<file path="config.mk">
export PLATFORM = asap7
export DESIGN_NAME = speed_ctrl
export DESIGN_NICKNAME = d
export VERILOG_FILES = /design/src/rtl/speed_ctrl.sv
export SDC_FILE = /design/constraint.sdc
export NUM_CORES = 1
export LEC_CHECK = 0
export ABC_AREA = 0
export BUFFER_PORTS_ARGS = -buffer_cell BUFx2_ASAP7_75t_R
export CAP_MARGIN = 30
export CORE_AREA = 1 1 15.1 12.5
export CORNER = BC
export DETAILED_ROUTE_END_ITERATION = 6
export DIE_AREA = 0 0 16.1 13.5
export GPL_TIMING_DRIVEN = 0
export MAX_ROUTING_LAYER = M5
export PLACE_DENSITY = 0.54
export SLEW_MARGIN = 15
export SYNTH_ARGS = -nofsm -noshare
export SYNTH_HDL_FRONTEND = slang
export SYNTH_SLANG_ARGS = --single-unit
</file>
<file path="constraint.sdc">
# times in ps, capacitances in fF
create_clock -name clk -period 240 [get_ports clk]
set_clock_uncertainty 5 [all_clocks]
set_input_delay 12 -clock clk [delete_from_list [all_inputs] [get_ports clk]]
set_output_delay 12 -clock clk [all_outputs]
set_load 10 [all_outputs]
</file>
<file path="src/rtl/speed_ctrl.sv">
// rtl/speed_ctrl.sv - sequencer for the two-sensor speed measurement datapath
module speed_ctrl #(
    parameter int WIDTH_SPEED = 14,
    parameter int SYS_FREQ    = 10000000,
    parameter int SPEED_LIMIT = 60,
    parameter int TIMEOUT_MS  = 2000,
    parameter int HOLD_MS     = 3000,
    parameter int DONE_WDOG   = 40
) (
    input  logic                   clk,
    input  logic                   reset_n,
    input  logic                   sen1,
    input  logic                   sen2,
    input  logic                   done,
    input  logic [WIDTH_SPEED-1:0] speed,
    output logic                   init,
    output logic                   count,
    output logic                   cal,
    output logic                   up,
    output logic                   down,
    output logic                   en,
    output logic                   dis,
    output logic [WIDTH_SPEED-1:0] speed_out,
    output logic                   speed_valid,
    output logic                   overspeed,
    output logic                   err
);

    localparam int TICKS  = SYS_FREQ / 1000;
    localparam int TICK_W = (TICKS > 1) ? $clog2(TICKS) : 1;
    localparam int MS_MAX = (TIMEOUT_MS > HOLD_MS) ? TIMEOUT_MS : HOLD_MS;
    localparam int MS_W   = $clog2(MS_MAX + 1);
    localparam int WD_W   = (DONE_WDOG > 1) ? $clog2(DONE_WDOG) : 1;

    typedef enum logic [2:0] {
        IDLE, START, MEASURE, CALC, WAIT, EVAL, HOLD
    } state_t;

    state_t            state;
    logic [1:0]        s1_sync;
    logic [1:0]        s2_sync;
    logic              s1_prev;
    logic              s2_prev;
    logic              s1_rise;
    logic              s2_rise;
    logic [TICK_W-1:0] tick_cnt;
    logic [MS_W-1:0]   ms_cnt;
    logic [WD_W-1:0]   wdog;

    always_ff @(posedge clk or negedge reset_n) begin
        if (!reset_n) begin
            s1_sync <= '0;
            s2_sync <= '0;
            s1_prev <= 1'b0;
            s2_prev <= 1'b0;
        end else begin
            s1_sync <= {s1_sync[0], sen1};
            s2_sync <= {s2_sync[0], sen2};
            s1_prev <= s1_sync[1];
            s2_prev <= s2_sync[1];
        end
    end

    assign s1_rise = s1_sync[1] & ~s1_prev;
    assign s2_rise = s2_sync[1] & ~s2_prev;

    always_ff @(posedge clk or negedge reset_n) begin
        if (!reset_n) begin
            state       <= IDLE;
            tick_cnt    <= '0;
            ms_cnt      <= '0;
            wdog        <= '0;
            init        <= 1'b0;
            count       <= 1'b0;
            cal         <= 1'b0;
            up          <= 1'b0;
            down        <= 1'b0;
            en          <= 1'b0;
            dis         <= 1'b0;
            speed_out   <= '0;
            speed_valid <= 1'b0;
            overspeed   <= 1'b0;
            err         <= 1'b0;
        end else begin
            init        <= 1'b0;
            cal         <= 1'b0;
            up          <= 1'b0;
            down        <= 1'b0;
            en          <= 1'b0;
            dis         <= 1'b0;
            speed_valid <= 1'b0;
            err         <= 1'b0;

            // The ms timer only runs while it is being watched; entry into
            // MEASURE/HOLD restarts it via the later assignments below.
            if (state == MEASURE || state == HOLD) begin
                if (tick_cnt == TICK_W'(TICKS - 1)) begin
                    tick_cnt <= '0;
                    ms_cnt   <= ms_cnt + 1'b1;
                end else begin
                    tick_cnt <= tick_cnt + 1'b1;
                end
            end

            case (state)
                IDLE: begin
                    if (s1_rise) begin
                        init  <= 1'b1;
                        up    <= 1'b1;
                        state <= START;
                    end
                end
                START: begin
                    count    <= 1'b1;
                    tick_cnt <= '0;
                    ms_cnt   <= '0;
                    state    <= MEASURE;
                end
                MEASURE: begin
                    if (ms_cnt >= MS_W'(TIMEOUT_MS)) begin
                        count <= 1'b0;
                        err   <= 1'b1;
                        init  <= 1'b1;
                        state <= IDLE;
                    end else if (s2_rise) begin
                        count <= 1'b0;
                        // A zero-ms gap would make the datapath divide by zero.
                        if (ms_cnt != '0) begin
                            down  <= 1'b1;
                            state <= CALC;
                        end else begin
                            err   <= 1'b1;
                            init  <= 1'b1;
                            state <= IDLE;
                        end
                    end
                end
                CALC: begin
                    cal   <= 1'b1;
                    wdog  <= '0;
                    state <= WAIT;
                end
                WAIT: begin
                    if (done) begin
                        speed_out   <= speed;
                        speed_valid <= 1'b1;
                        state       <= EVAL;
                    end else if (wdog == WD_W'(DONE_WDOG - 1)) begin
                        err   <= 1'b1;
                        init  <= 1'b1;
                        state <= IDLE;
                    end else begin
                        wdog <= wdog + 1'b1;
                    end
                end
                EVAL: begin
                    if (speed_out > WIDTH_SPEED'(SPEED_LIMIT)) begin
                        en        <= 1'b1;
                        overspeed <= 1'b1;
                        tick_cnt  <= '0;
                        ms_cnt    <= '0;
                        state     <= HOLD;
                    end else begin
                        state <= IDLE;
                    end
                end
                HOLD: begin
                    if (ms_cnt >= MS_W'(HOLD_MS)) begin
                        dis       <= 1'b1;
                        overspeed <= 1'b0;
                        state     <= IDLE;
                    end
                end
                default: state <= IDLE;
            endcase
        end
    end

endmodule
</file>
Word level (Yosys, flattened, before mapping)
Index checks and enable logic that the tools add are counted.
- output and inout port bits: 24
- register bits after elaboration: 65
- input port bits: 19
- logic and storage cells: 101
- add/subtract/negate cells: 3
- bitwise logic cells: 4
- $lt $le $gt $ge: 3
- mux-type cells: 46
- equal/unequal tests: 15
- reduce and logical (&&, ||, !) cells: 11
- operators by type and width (cell ; number):
    14-bit two-way mux ; 3
    12-bit two-way mux ; 3
    14-bit one-hot mux with 2 select lines ; 1
    12-bit one-hot mux with 2 select lines ; 1
    1-bit two-way mux ; 22
    3-bit two-way mux ; 7
    3-bit one-hot mux with 7 select lines ; 1
    14-bit by 1-bit adder with 14-bit output (second input constant) ; 1
    14-bit == test (second input constant) ; 1
    14-bit by 6-bit > comparator with 1-bit output (second input constant) ; 1
    12-bit by 1-bit adder with 12-bit output (second input constant) ; 1
    12-bit by 11-bit greater-or-equal comparator with 1-bit output (second input constant) ; 1
    12-bit greater-or-equal comparator (second input constant) ; 1
    6-bit two-way mux ; 2
    6-bit one-hot mux with 2 select lines ; 1
    12-bit nonzero test ; 1
    3-bit == test (second input constant) ; 3
    2-bit inequality test (second input constant) ; 4
    6-bit by 1-bit adder with 6-bit output (second input constant) ; 1
    3-bit by 2-bit == test with 1-bit output (second input constant) ; 2
    6-bit == test (second input constant) ; 1
    1-bit one-hot mux with 2 select lines ; 3
    3-bit AND reduction ; 2
    2-bit nonzero test ; 3
    other kinds (12) ; 15

Depth between registers and ports, before layout
Gate-level depths: netlist (run 1).
- word-level depth: 5
- mapped depth: 7
- depth with buffers taken out: 6

Worst setup path after synthesis (run 1)
OpenSTA, ideal clock, no wires.
- kind: register to register
- from: register tick_cnt[0]
- to: register tick_cnt[9]
- cell stages (with the launch flop): 6
- clock period less this slack: 225.2 ps
- buffers on the path: 0
- library setup time: 14.6 ps
- arrival: 205.6 ps
- path slack: 14.8 ps
- required time: 220.4 ps
- path through: DFFASRHQNx1 -> OR4x1 -> OR4x2 -> OR5x1 -> XOR2x2 -> AND2x2
- longest elaborated chain between the ends: 5
- elaborated cells between the ends (all ways): 6
- those cells by class: add/sub (1); eq/ne (1); mux (4)
- RTL lines (what ; RTL line ; source):
    start, declared ; 46 ; logic [TICK_W-1:0] tick_cnt;
    start signal, assigned ; 101 ; tick_cnt <= tick_cnt + 1'b1;
    14-bit by 1-bit adder with 14-bit output or 14-bit == test (tied branches) ; 101, 97 ;
    14-bit two-way mux (*) ; 97 ; if (tick_cnt == TICK_W'(TICKS - 1)) begin
    14-bit two-way mux (*) ; 96 ; if (state == MEASURE || state == HOLD) begin
    14-bit two-way mux ; 157 ; if (speed_out > WIDTH_SPEED'(SPEED_LIMIT)) begin
    14-bit one-hot mux with 2 select lines (*) ; 105 ; case (state)
Every way passes the cells marked *; elsewhere a longest branch is shown, timed or not.
A chain may end at the register's enable or synchronous reset.

Final worst setup path (run 1)
Same ends and word-level chain as after synthesis.

==> qor.yml, run 1 <==
drt-total-wl_um: 886
path_clk_slew_ps: 18
dr.pass1.iters: 4
synthDominantCellAreaShare_pct: 52.47
worst_pin_slew_ps: 105.1
grt-ovfl-total: 0
dp_slack_ps: 5.009
grt_max_degree: 36
syn_inst: 314
maxClockFrequency_mhz: 4257
synthSimpleGateAreaFrac_pct: 26.70
syn_area_sq_um: 46.96
synthXorXnorAreaFrac_pct: 2.049
slew_violations: 0
slew_headroom_pct: 67.14
grt_pass1_wl_um: 1464
postRouteAntennaNets: 0
drt-initial-drc-count: 59
dieWidth_um: 16.10
drc: 0
critical_path.cell_chain: "OR4x1, OR4x2, OR5x1, XOR2x2, AND2x2"
cap_violations: 0
fin_cells: 565
end_kind: "flip-flop"
drive_gt1_share_pct: 36.80
tritoncts: "built"
cp_max_fo: 7
placed_cells: 505
synth_compound_area_share_pct: 12.57
reg2regPathDepth: 5
die_h_um: 13.50
yosys.cell_types.count: 31
async_flop_share_pct: 100.0
cts_made_buffers: 9
final_cell_mix: "91 x BUFx2, 65 x DFFASRHQNx1, 65 x TIEHIx1"
core-area_sq_um: 159.2
pwr_density_cell_mw_per_mm2: 25110
setup_viol: 0
synth_comb_area_leader: "simple AND/OR/NAND/NOR gates"
via_count: 3400
p_leak_uw: 0.02834
hold_path.class: "primary input to asynchronous set/reset pin"
clock_latency_ps: 49
syn_avg_cell_area_sq_um: 0.1496
grt_pass1_vias: 3153
synthTopCellsByArea: "DFFASRHQNx1 52%, INVx1 4.0%, AND2x2 3.9%, AND3x1 3.7%, OAI21x1 3.5%"
h-tree-depth: 3
gp_congestion: 0.5666
area_growth_pct: 28.63
wl_m3_um: 396
nNetsFinal: 495
startpoint_type: "flip-flop"
min_period_over_period_pct: 97.87
yosys_warnings: 1
final_area_sq_um: 60.40
synthFlopType: "DFFASRHQNx1"
slowest_delay_ps: 52
synth-seq-cells: 65
slowest_stage: "DFFASRHQNx1"
finalWorstSetupSlack_ps: 5.103
cts.sinks: 65
m2_length_um: 401
portBuffers: 42
critPathArrivalTime_ps: 264
ys_seq_area_share_pct: 52.47
crit_required_ps: 269
initial_core_util_pct: 29.50
diodes: 0
finalHoldViolations: 0
wl_m4_um: 59
dpl_cell_area_sq_um: 55.59
pin_count: 43
rows: 42
dp_hpwl_um: 650.5
status: "completed"
cts-root-buf: "BUFx4"
period_minus_slack_ps: 234.9
post_drt_wl_per_cell_um: 1.568
gr-usage-all-layers_pct: 6.869
final_common_cell: "BUFx2"
die-area_sq_um: 217.4
clock_path_buffers: 2
worstSetupPathType: "flip-flop to flip-flop"
ir_worst_vdd_uv: 8675
rsz0062_at_grt: "false"
tns_ps: 0
vias_per_cell: 6.018
synthAdderAreaFrac_pct: 0
yosysTopAreaCell: "DFFASRHQNx1"
## layout make-up
cell class | count | area [sq um]
fill | 795 | 98.81
sequential | 65 | 24.64
multi-input combinational | 192 | 19.41
timing repair buffer | 87 | 6.605
tie | 65 | 2.843
tap | 84 | 2.449
inverter | 45 | 2.012
clock buffer | 9 | 0.9185
buffer | 11 | 0.8748
clock inverter | 7 | 0.6561
## routing by layer
layer | track usage (%) | part of all wire, %
M2 | 12.73 | 45
M3 | 9.321 | 45
M4 | 2.025 | 6.7
M5 | 1.957 | 3.3
M6 | - | 0
M7 | - | 0
## synthesized netlist by cell type (all sizes together), types with 2 or more instances
| library cell | number |
|---|---|
| OR3 | 20 |
| XOR2 | 4 |
| OA21 | 10 |
| OR2 | 9 |
| NOR3 | 5 |
| AND4 | 8 |
| DFFASRHQN | 65 |
| INV | 45 |
| NAND2 | 16 |
| AND5 | 3 |
| XNOR2 | 2 |
| AO21 | 18 |
| BUF | 11 |
| OA211 | 8 |
| AND2 | 21 |
| NOR2 | 5 |
| OAI21 | 14 |
| OR5 | 5 |
| AOI21 | 4 |
| OR4 | 16 |
| AND3 | 21 |
## state kept, by name (all words and copies together) (netlist names), 2 cells and up
register   flops
wdog           6
tick_cnt      14
s2_sync        2
s1_sync        2
ms_cnt        12
state          3
speed_out     14
## cells by family after synthesis
| logic type | after synthesis |
|---|---|
| AO/OA/AOI/OAI | 56 |
| other | 1 |
| buffers and inverters | 56 |
| AND/OR/NAND/NOR | 130 |
| XOR/XNOR | 6 |
| flip-flops | 65 |
## through the flow
step | util, % | hold WS (ps) | total power (uW)
global route | 37.94 | 1.705 | 1573
CTS | 37.88 | 2.291 | 1522
detailed placement | 34.92 | 8.185 | 1225
global placement | 34.72 | 8.261 | 1220
floorplan | - | -9.904 | 1098
finish | 37.94 | 2.472 | 1517
## critical path: cells and delay by family (launching register included)
| family | cells | cell delay [ps] |
|---|---|---|
| flops | 1 | 52 |
| simple gates | 4 | 135 |
| xor+xnor | 1 | 28 |
## worst paths after layout
path                                to        start  slack (ps)
max reg2reg                tick_cnt[9]  tick_cnt[0]           5
min reg2reg                 s1_sync[1]   s1_sync[0]          24
min                          ms_cnt[7]      reset_n           2
max in group asynchronous      wdog[4]      reset_n         179
max                        tick_cnt[9]  tick_cnt[0]           5
min in group clk            s2_sync[0]         sen2           4
## where the power goes
| part | internal [uW] | switching, uW |
|---|---|---|
| Sequential | 441 | 60.1 |
| Clock | 110 | 172 |
| Combinational | 277 | 457 |
| Total | 828 | 689 |
## what timing repair did
action,in CTS,in global routing
setup endpoints to repair,0,8
setup buffers,0,1
gates resized for setup,0,1
endpoints found under the hold margin,49,0
hold buffers,43,0
No activity file was read; power rests on OpenSTA's default activity.
==> run 2, diff against run 1 <==
ABC_AREA = 1   (was 0)
CORE_AREA = 1 1 16.3 13.5   (was 1 1 15.1 12.5)
DIE_AREA = 0 0 17.3 14.5   (was 0 0 16.1 13.5)
REMOVE_ABC_BUFFERS = 1   (was default)
==> qor.yml, run 2 <==
r2r_slack_ps: 18
die-area_sq_um: 250.9
tritoncts: "built"
cap_violations: 0
grt_pass1_vias: 3624
top_regs: "speed_out x14, tick_cnt x14, ms_cnt x12"
gp_congestion: 0.5486
rsz0062_at_grt: "false"
portBuffers: 42
rows: 46
nNetsFinal: 571
grtUsagem2_pct: 11.74
grt_pass1_wl_um: 1645
synthTopCellsByArea: "DFFASRHQNx1 45%, NOR2x1 6.7%, NAND2x1 5.6%, INVx1 5.1%, AND3x1 4.6%"
worst_pin_slew_ps: 109.7
r2r_start: "state[0]"
placed_cells: 584
critPathArrivalTime_ps: 250
maxClockFrequency_mhz: 4506
clock_latency_ps: 47
final_common_cell: "BUFx2"
tns_ps: 0
cts-root-buf: "BUFx4"
reg2regPathDepth: 9
drt-total-wl_um: 975
core-area_sq_um: 189.1
path_clk_slew_ps: 17
synthDominantCellAreaShare_pct: 44.72
status: "completed"
worstSetupPathType: "flip-flop to flip-flop"
drt-initial-drc-count: 111
finalHoldViolations: 0
yosys_warnings: 1
drive_gt1_share_pct: 31.60
post-cts-setup-buffer-count: 0
via_count: 3651
m3_usage_pct: 9.688
grt-ovfl-total: 0
syn_inst: 394
post_drt_wl_per_cell_um: 1.502
postRouteAntennaNets: 0
min_period_over_period_pct: 92.48
startpoint_type: "flip-flop"
total_power_uw: 1593
h-tree-depth: 3
ys_seq_area_share_pct: 44.72
end_kind: "flip-flop"
async_flop_share_pct: 100.0
netlist_top_cells_count: "65 x DFFASRHQNx1, 64 x INVx1, 42 x NOR2x1, 35 x NAND2x1, 29 x AND3x1"
drc: 0
syn_area_sq_um: 55.10
slew_violations: 0
dp_hpwl_um: 714.6
worstReg2RegEnd: "tick_cnt[10]"
cts.sinks: 65
utilization_pct: 36.40
initial_core_util_pct: 29.13
fillers: 953
grt_max_degree: 35
hold_path.class: "primary input to asynchronous set/reset pin"
cp_max_fo: 6
crit_required_ps: 268
syn_avg_cell_area_sq_um: 0.1398
dieWidth_um: 17.30
area_growth_pct: 24.95
yosys.cell_types.count: 30
slew_headroom_pct: 65.73
pwr_density_cell_mw_per_mm2: 23140
setup_viol: 0
yosysMostFrequentCell: "DFFASRHQNx1"
yosysTopAreaCell: "DFFASRHQNx1"
synthFlopType: "DFFASRHQNx1"
die_h_um: 14.50
period_minus_slack_ps: 221.9
cts_made_buffers: 9
ir_worst_vdd_uv: 4391
pin_count: 43
vias_per_cell: 5.626
grt_util_m4_pct: 1.152
grt-busiest-layer: "M2"
dr.pass1.iters: 4
final_cell_mix: "92 x BUFx2, 65 x DFFASRHQNx1, 65 x TIEHIx1"
p_leak_uw: 0.03224
clock_path_buffers: 2
fin_cells: 649
synth-seq-cells: 65
gr-usage-all-layers_pct: 6.608
diodes: 0
==> run 2: cell count changes after synthesis, sizes merged, moves of 10 or more <==
cell	previous run	this run
NOR2	5	51
NAND3	1	12
OR4	16	1
INV	45	77
OR3	20	0
AOI21	4	14
NAND2	16	39
==> run 2: worst max-delay path by stage <==
stage	startpoint	endpoint	slack [ps]
floorplan	state[2]	state[2]	12
global placement	state[2]	state[2]	-16
detailed placement	state[2]	state[2]	-17
CTS	state[0]	tick_cnt[10]	18
global route	state[0]	tick_cnt[10]	10
finish	state[0]	tick_cnt[10]	18
==> run 2: per-stage QoR <==
step                hold WS, ps  setup WS (ps)  area, sq um
floorplan                -9.904          11.81        57.21
global route             0.9132          9.814        68.85
finish                    2.971          18.06        68.85
detailed placement        8.142         -17.48        63.28
global placement          8.157         -15.75        62.96
CTS                    0.002845          18.36        68.85
==> run 2: what timing repair did <==
item,4_1_cts,5_1_grt
setup endpoints to repair,2,0
resized for setup,2,0
hold endpoints to repair,47,0
hold buffers,49,0
==> run 2: logic make-up after synthesis <==
group | count (synthesis) | share of synthesized area (%)
simple gates | 171 | 32.42
buf+inv | 86 | 8.097
flops | 65 | 44.72
compound gates | 63 | 12.36
xor+xnor | 8 | 2.329
other cells | 1 | 0.07939
==> run 2: critical path, stage by stage, from the launching register on <==
cell and delay [ps]:
DFFASRHQNx1 59, INVx2 15, NOR2x2 15, INVx2 16, NOR2x2 20, NAND3x2 20, NOR2x2 20, INVx1 15
OAI21x1 10, AOI21x1 10
==> run 2: area by class of cell <==
| cell class | count | area, sq um | share of cell area, % |
|---|---|---|---|
| Sequential cell | 65 | 24.64 | 35.79 |
| Clock inverter | 3 | 0.2333 | 0.3388 |
| Multi-Input combinational cell | 242 | 26.03 | 37.80 |
| Clock buffer | 13 | 1.691 | 2.457 |
| Timing Repair Buffer | 92 | 6.955 | 10.10 |
| Tie cell | 65 | 2.843 | 4.130 |
| Inverter | 77 | 3.776 | 5.485 |
| Tap cell | 92 | 2.683 | 3.897 |
==> run 2: metal layers <==
metal  vias to the layer above  routed length (um)
M3                         115                 466
M1                        1476                   -
M4                          51                  44
M2                        2009                 413
M5                           0                  50
M7                           -                   0
M6                           0                   0
==> run 2: report_power, final <==
part | internal, uW | leakage (uW) | switching, uW | total, uW
logic | 249 | 0.0237 | 497 | 746
registers | 428 | 0.00695 | 78.6 | 506
clock network | 185 | 0.00158 | 156 | 341
==> run 3, diff against run 2 <==
CORE_AREA = 1 1 11.9 9.9   (was 1 1 16.3 13.5)
DIE_AREA = 0 0 12.9 10.9   (was 0 0 17.3 14.5)
PLACE_DENSITY = 0.87   (was 0.54)
==> qor.yml, run 3 (same netlist as run 2, synthesis figures left out) <==
end_kind: "flip-flop"
power_frac_comb_pct: 48.1
clock_latency_ps: 48
dpl_cell_area_sq_um: 62.14
final_cell_mix: "85 x BUFx2, 65 x DFFASRHQNx1, 65 x TIEHIx1"
cp_max_fo: 6
final_common_cell: "BUFx2"
rows: 32
post-cts-setup-buffer-count: 0
critPathArrivalTime_ps: 256
m3_usage_pct: 18.73
period_minus_slack_ps: 227.3
status: "completed"
dp_hpwl_um: 689.3
p_sw_uw: 751.2
swShare_pct: 48.12
h-tree-depth: 3
initial_core_util_pct: 58.75
post_drt_wl_per_cell_um: 1.622
diodes: 0
slew_headroom_pct: 69.00
drc: 0
cts_made_buffers: 9
cap_violations: 0
pwr_density_cell_mw_per_mm2: 23200
grt-ovfl-total: 0
drive_gt1_share_pct: 30.73
slew_violations: 0
min_period_over_period_pct: 94.71
rsz0062_at_grt: "false"
top_regs: "speed_out x14, tick_cnt x14, ms_cnt x12"
finalHoldViolations: 0
drt-total-wl_um: 996
dieWidth_um: 12.90
final_area_sq_um: 67.29
wl_m3_um: 526
holdWs_ps: 0.7992
portBuffers: 42
area_growth_pct: 22.12
drt-initial-drc-count: 64
gr-usage-all-layers_pct: 11.75
dr.pass1.iters: 4
via_count: 3835
pin_count: 43
die_h_um: 10.90
grtUsagem2_pct: 19.64
m2_length_um: 349
nNetsFinal: 564
tritoncts: "built"
grt_util_m4_pct: 2.830
grt_pass1_wl_um: 1647
worst_pin_slew_ps: 99.19
grt_max_degree: 66
dp_slack_ps: -19.52
cts-root-buf: "BUFx4"
setup_viol: 0
power.share.sequential_pct: 32.5
wl_m4_um: 83
path_clk_slew_ps: 19
core-area_sq_um: 93.78
p_leak_uw: 0.03152
vias_per_cell: 6.246
utilization_pct: 71.75
grt_pass1_vias: 3676
startpoint_type: "flip-flop"
gp_congestion: 0.6064
ir_worst_vdd_uv: 10560
finalWorstSetupSlack_ps: 12.70
cts.sinks: 65
worstSetupPathType: "flip-flop to flip-flop"
clock_path_buffers: 2
die-area_sq_um: 140.6
p_int_uw: 809.8
clockPowerShare_pct: 19.5
maxClockFrequency_mhz: 4400
hold_path.class: "primary input to flip-flop"
postRouteAntennaNets: 0
grt-busiest-layer: "M2"
crit_required_ps: 268
==> run 3: layout make-up <==
cell class | count | area (sq um)
fill | 427 | 26.49
multi-input combinational | 242 | 26.03
sequential | 65 | 24.64
timing repair buffer | 85 | 6.444
inverter | 77 | 3.776
tie | 65 | 2.843
tap | 64 | 1.866
clock buffer | 11 | 1.225
clock inverter | 5 | 0.4666
==> run 3: worst paths after layout <==
kind	from	end	slack, ps	depth (start not counted)
setup / recovery	state[0]	tick_cnt[10]	13	9
hold reg to reg	s2_sync[0]	s2_sync[1]	26	1
setup reg to reg	state[0]	tick_cnt[10]	13	9
max in group asynchronous	reset_n	wdog[0]	180	5
hold / removal	done	speed_out[6]	0.8	3
min in group asynchronous	reset_n	tick_cnt[12]	0.9	5
==> run 3: what timing repair did <==
action / CTS / global route
hold buffers: 38 / 4
endpoints found under the setup margin: 2 / 0
hold endpoints to repair: 16 / 29
resized for setup: 2 / 0
==> run 3: worst max-delay path: stages, from the launching register on <==
cell         delay [ps]
DFFASRHQNx1          59
INVx2                16
NOR2x2               16
INVx2                16
NOR2x2               20
NAND3x2              19
NOR2x2               19
INVx1                16
OAI21x1              10
AOI21x1              10
==> run 3: metrics by stage <==
stage | total power [uW] | cells | setup TNS [ps]
after global routing | 1604 | 614 | 0
after global placement | 1230 | 555 | -21.71
final | 1561 | 614 | 0
after floorplan | 1118 | 449 | 0
after CTS | 1556 | 609 | 0
after detailed placement | 1242 | 555 | -33.34
==> run 3: layer usage <==
metal / vias up / part of all wire [%]
M7: - / 0
M6: 0 / 0
M5: 0 / 3.7
M4: 50 / 8.3
M3: 216 / 53
M2: 2107 / 35
M1: 1462 / -
==> run 3: power by group through the flow <==
stage	sequential [uW]	clock (uW)	combinational [uW]
after floorplan	509	0	609
after global placement	513	0	717
after detailed placement	516	0	726
after CTS	507	305	744
after global routing	512	316	776
final	507	304	750
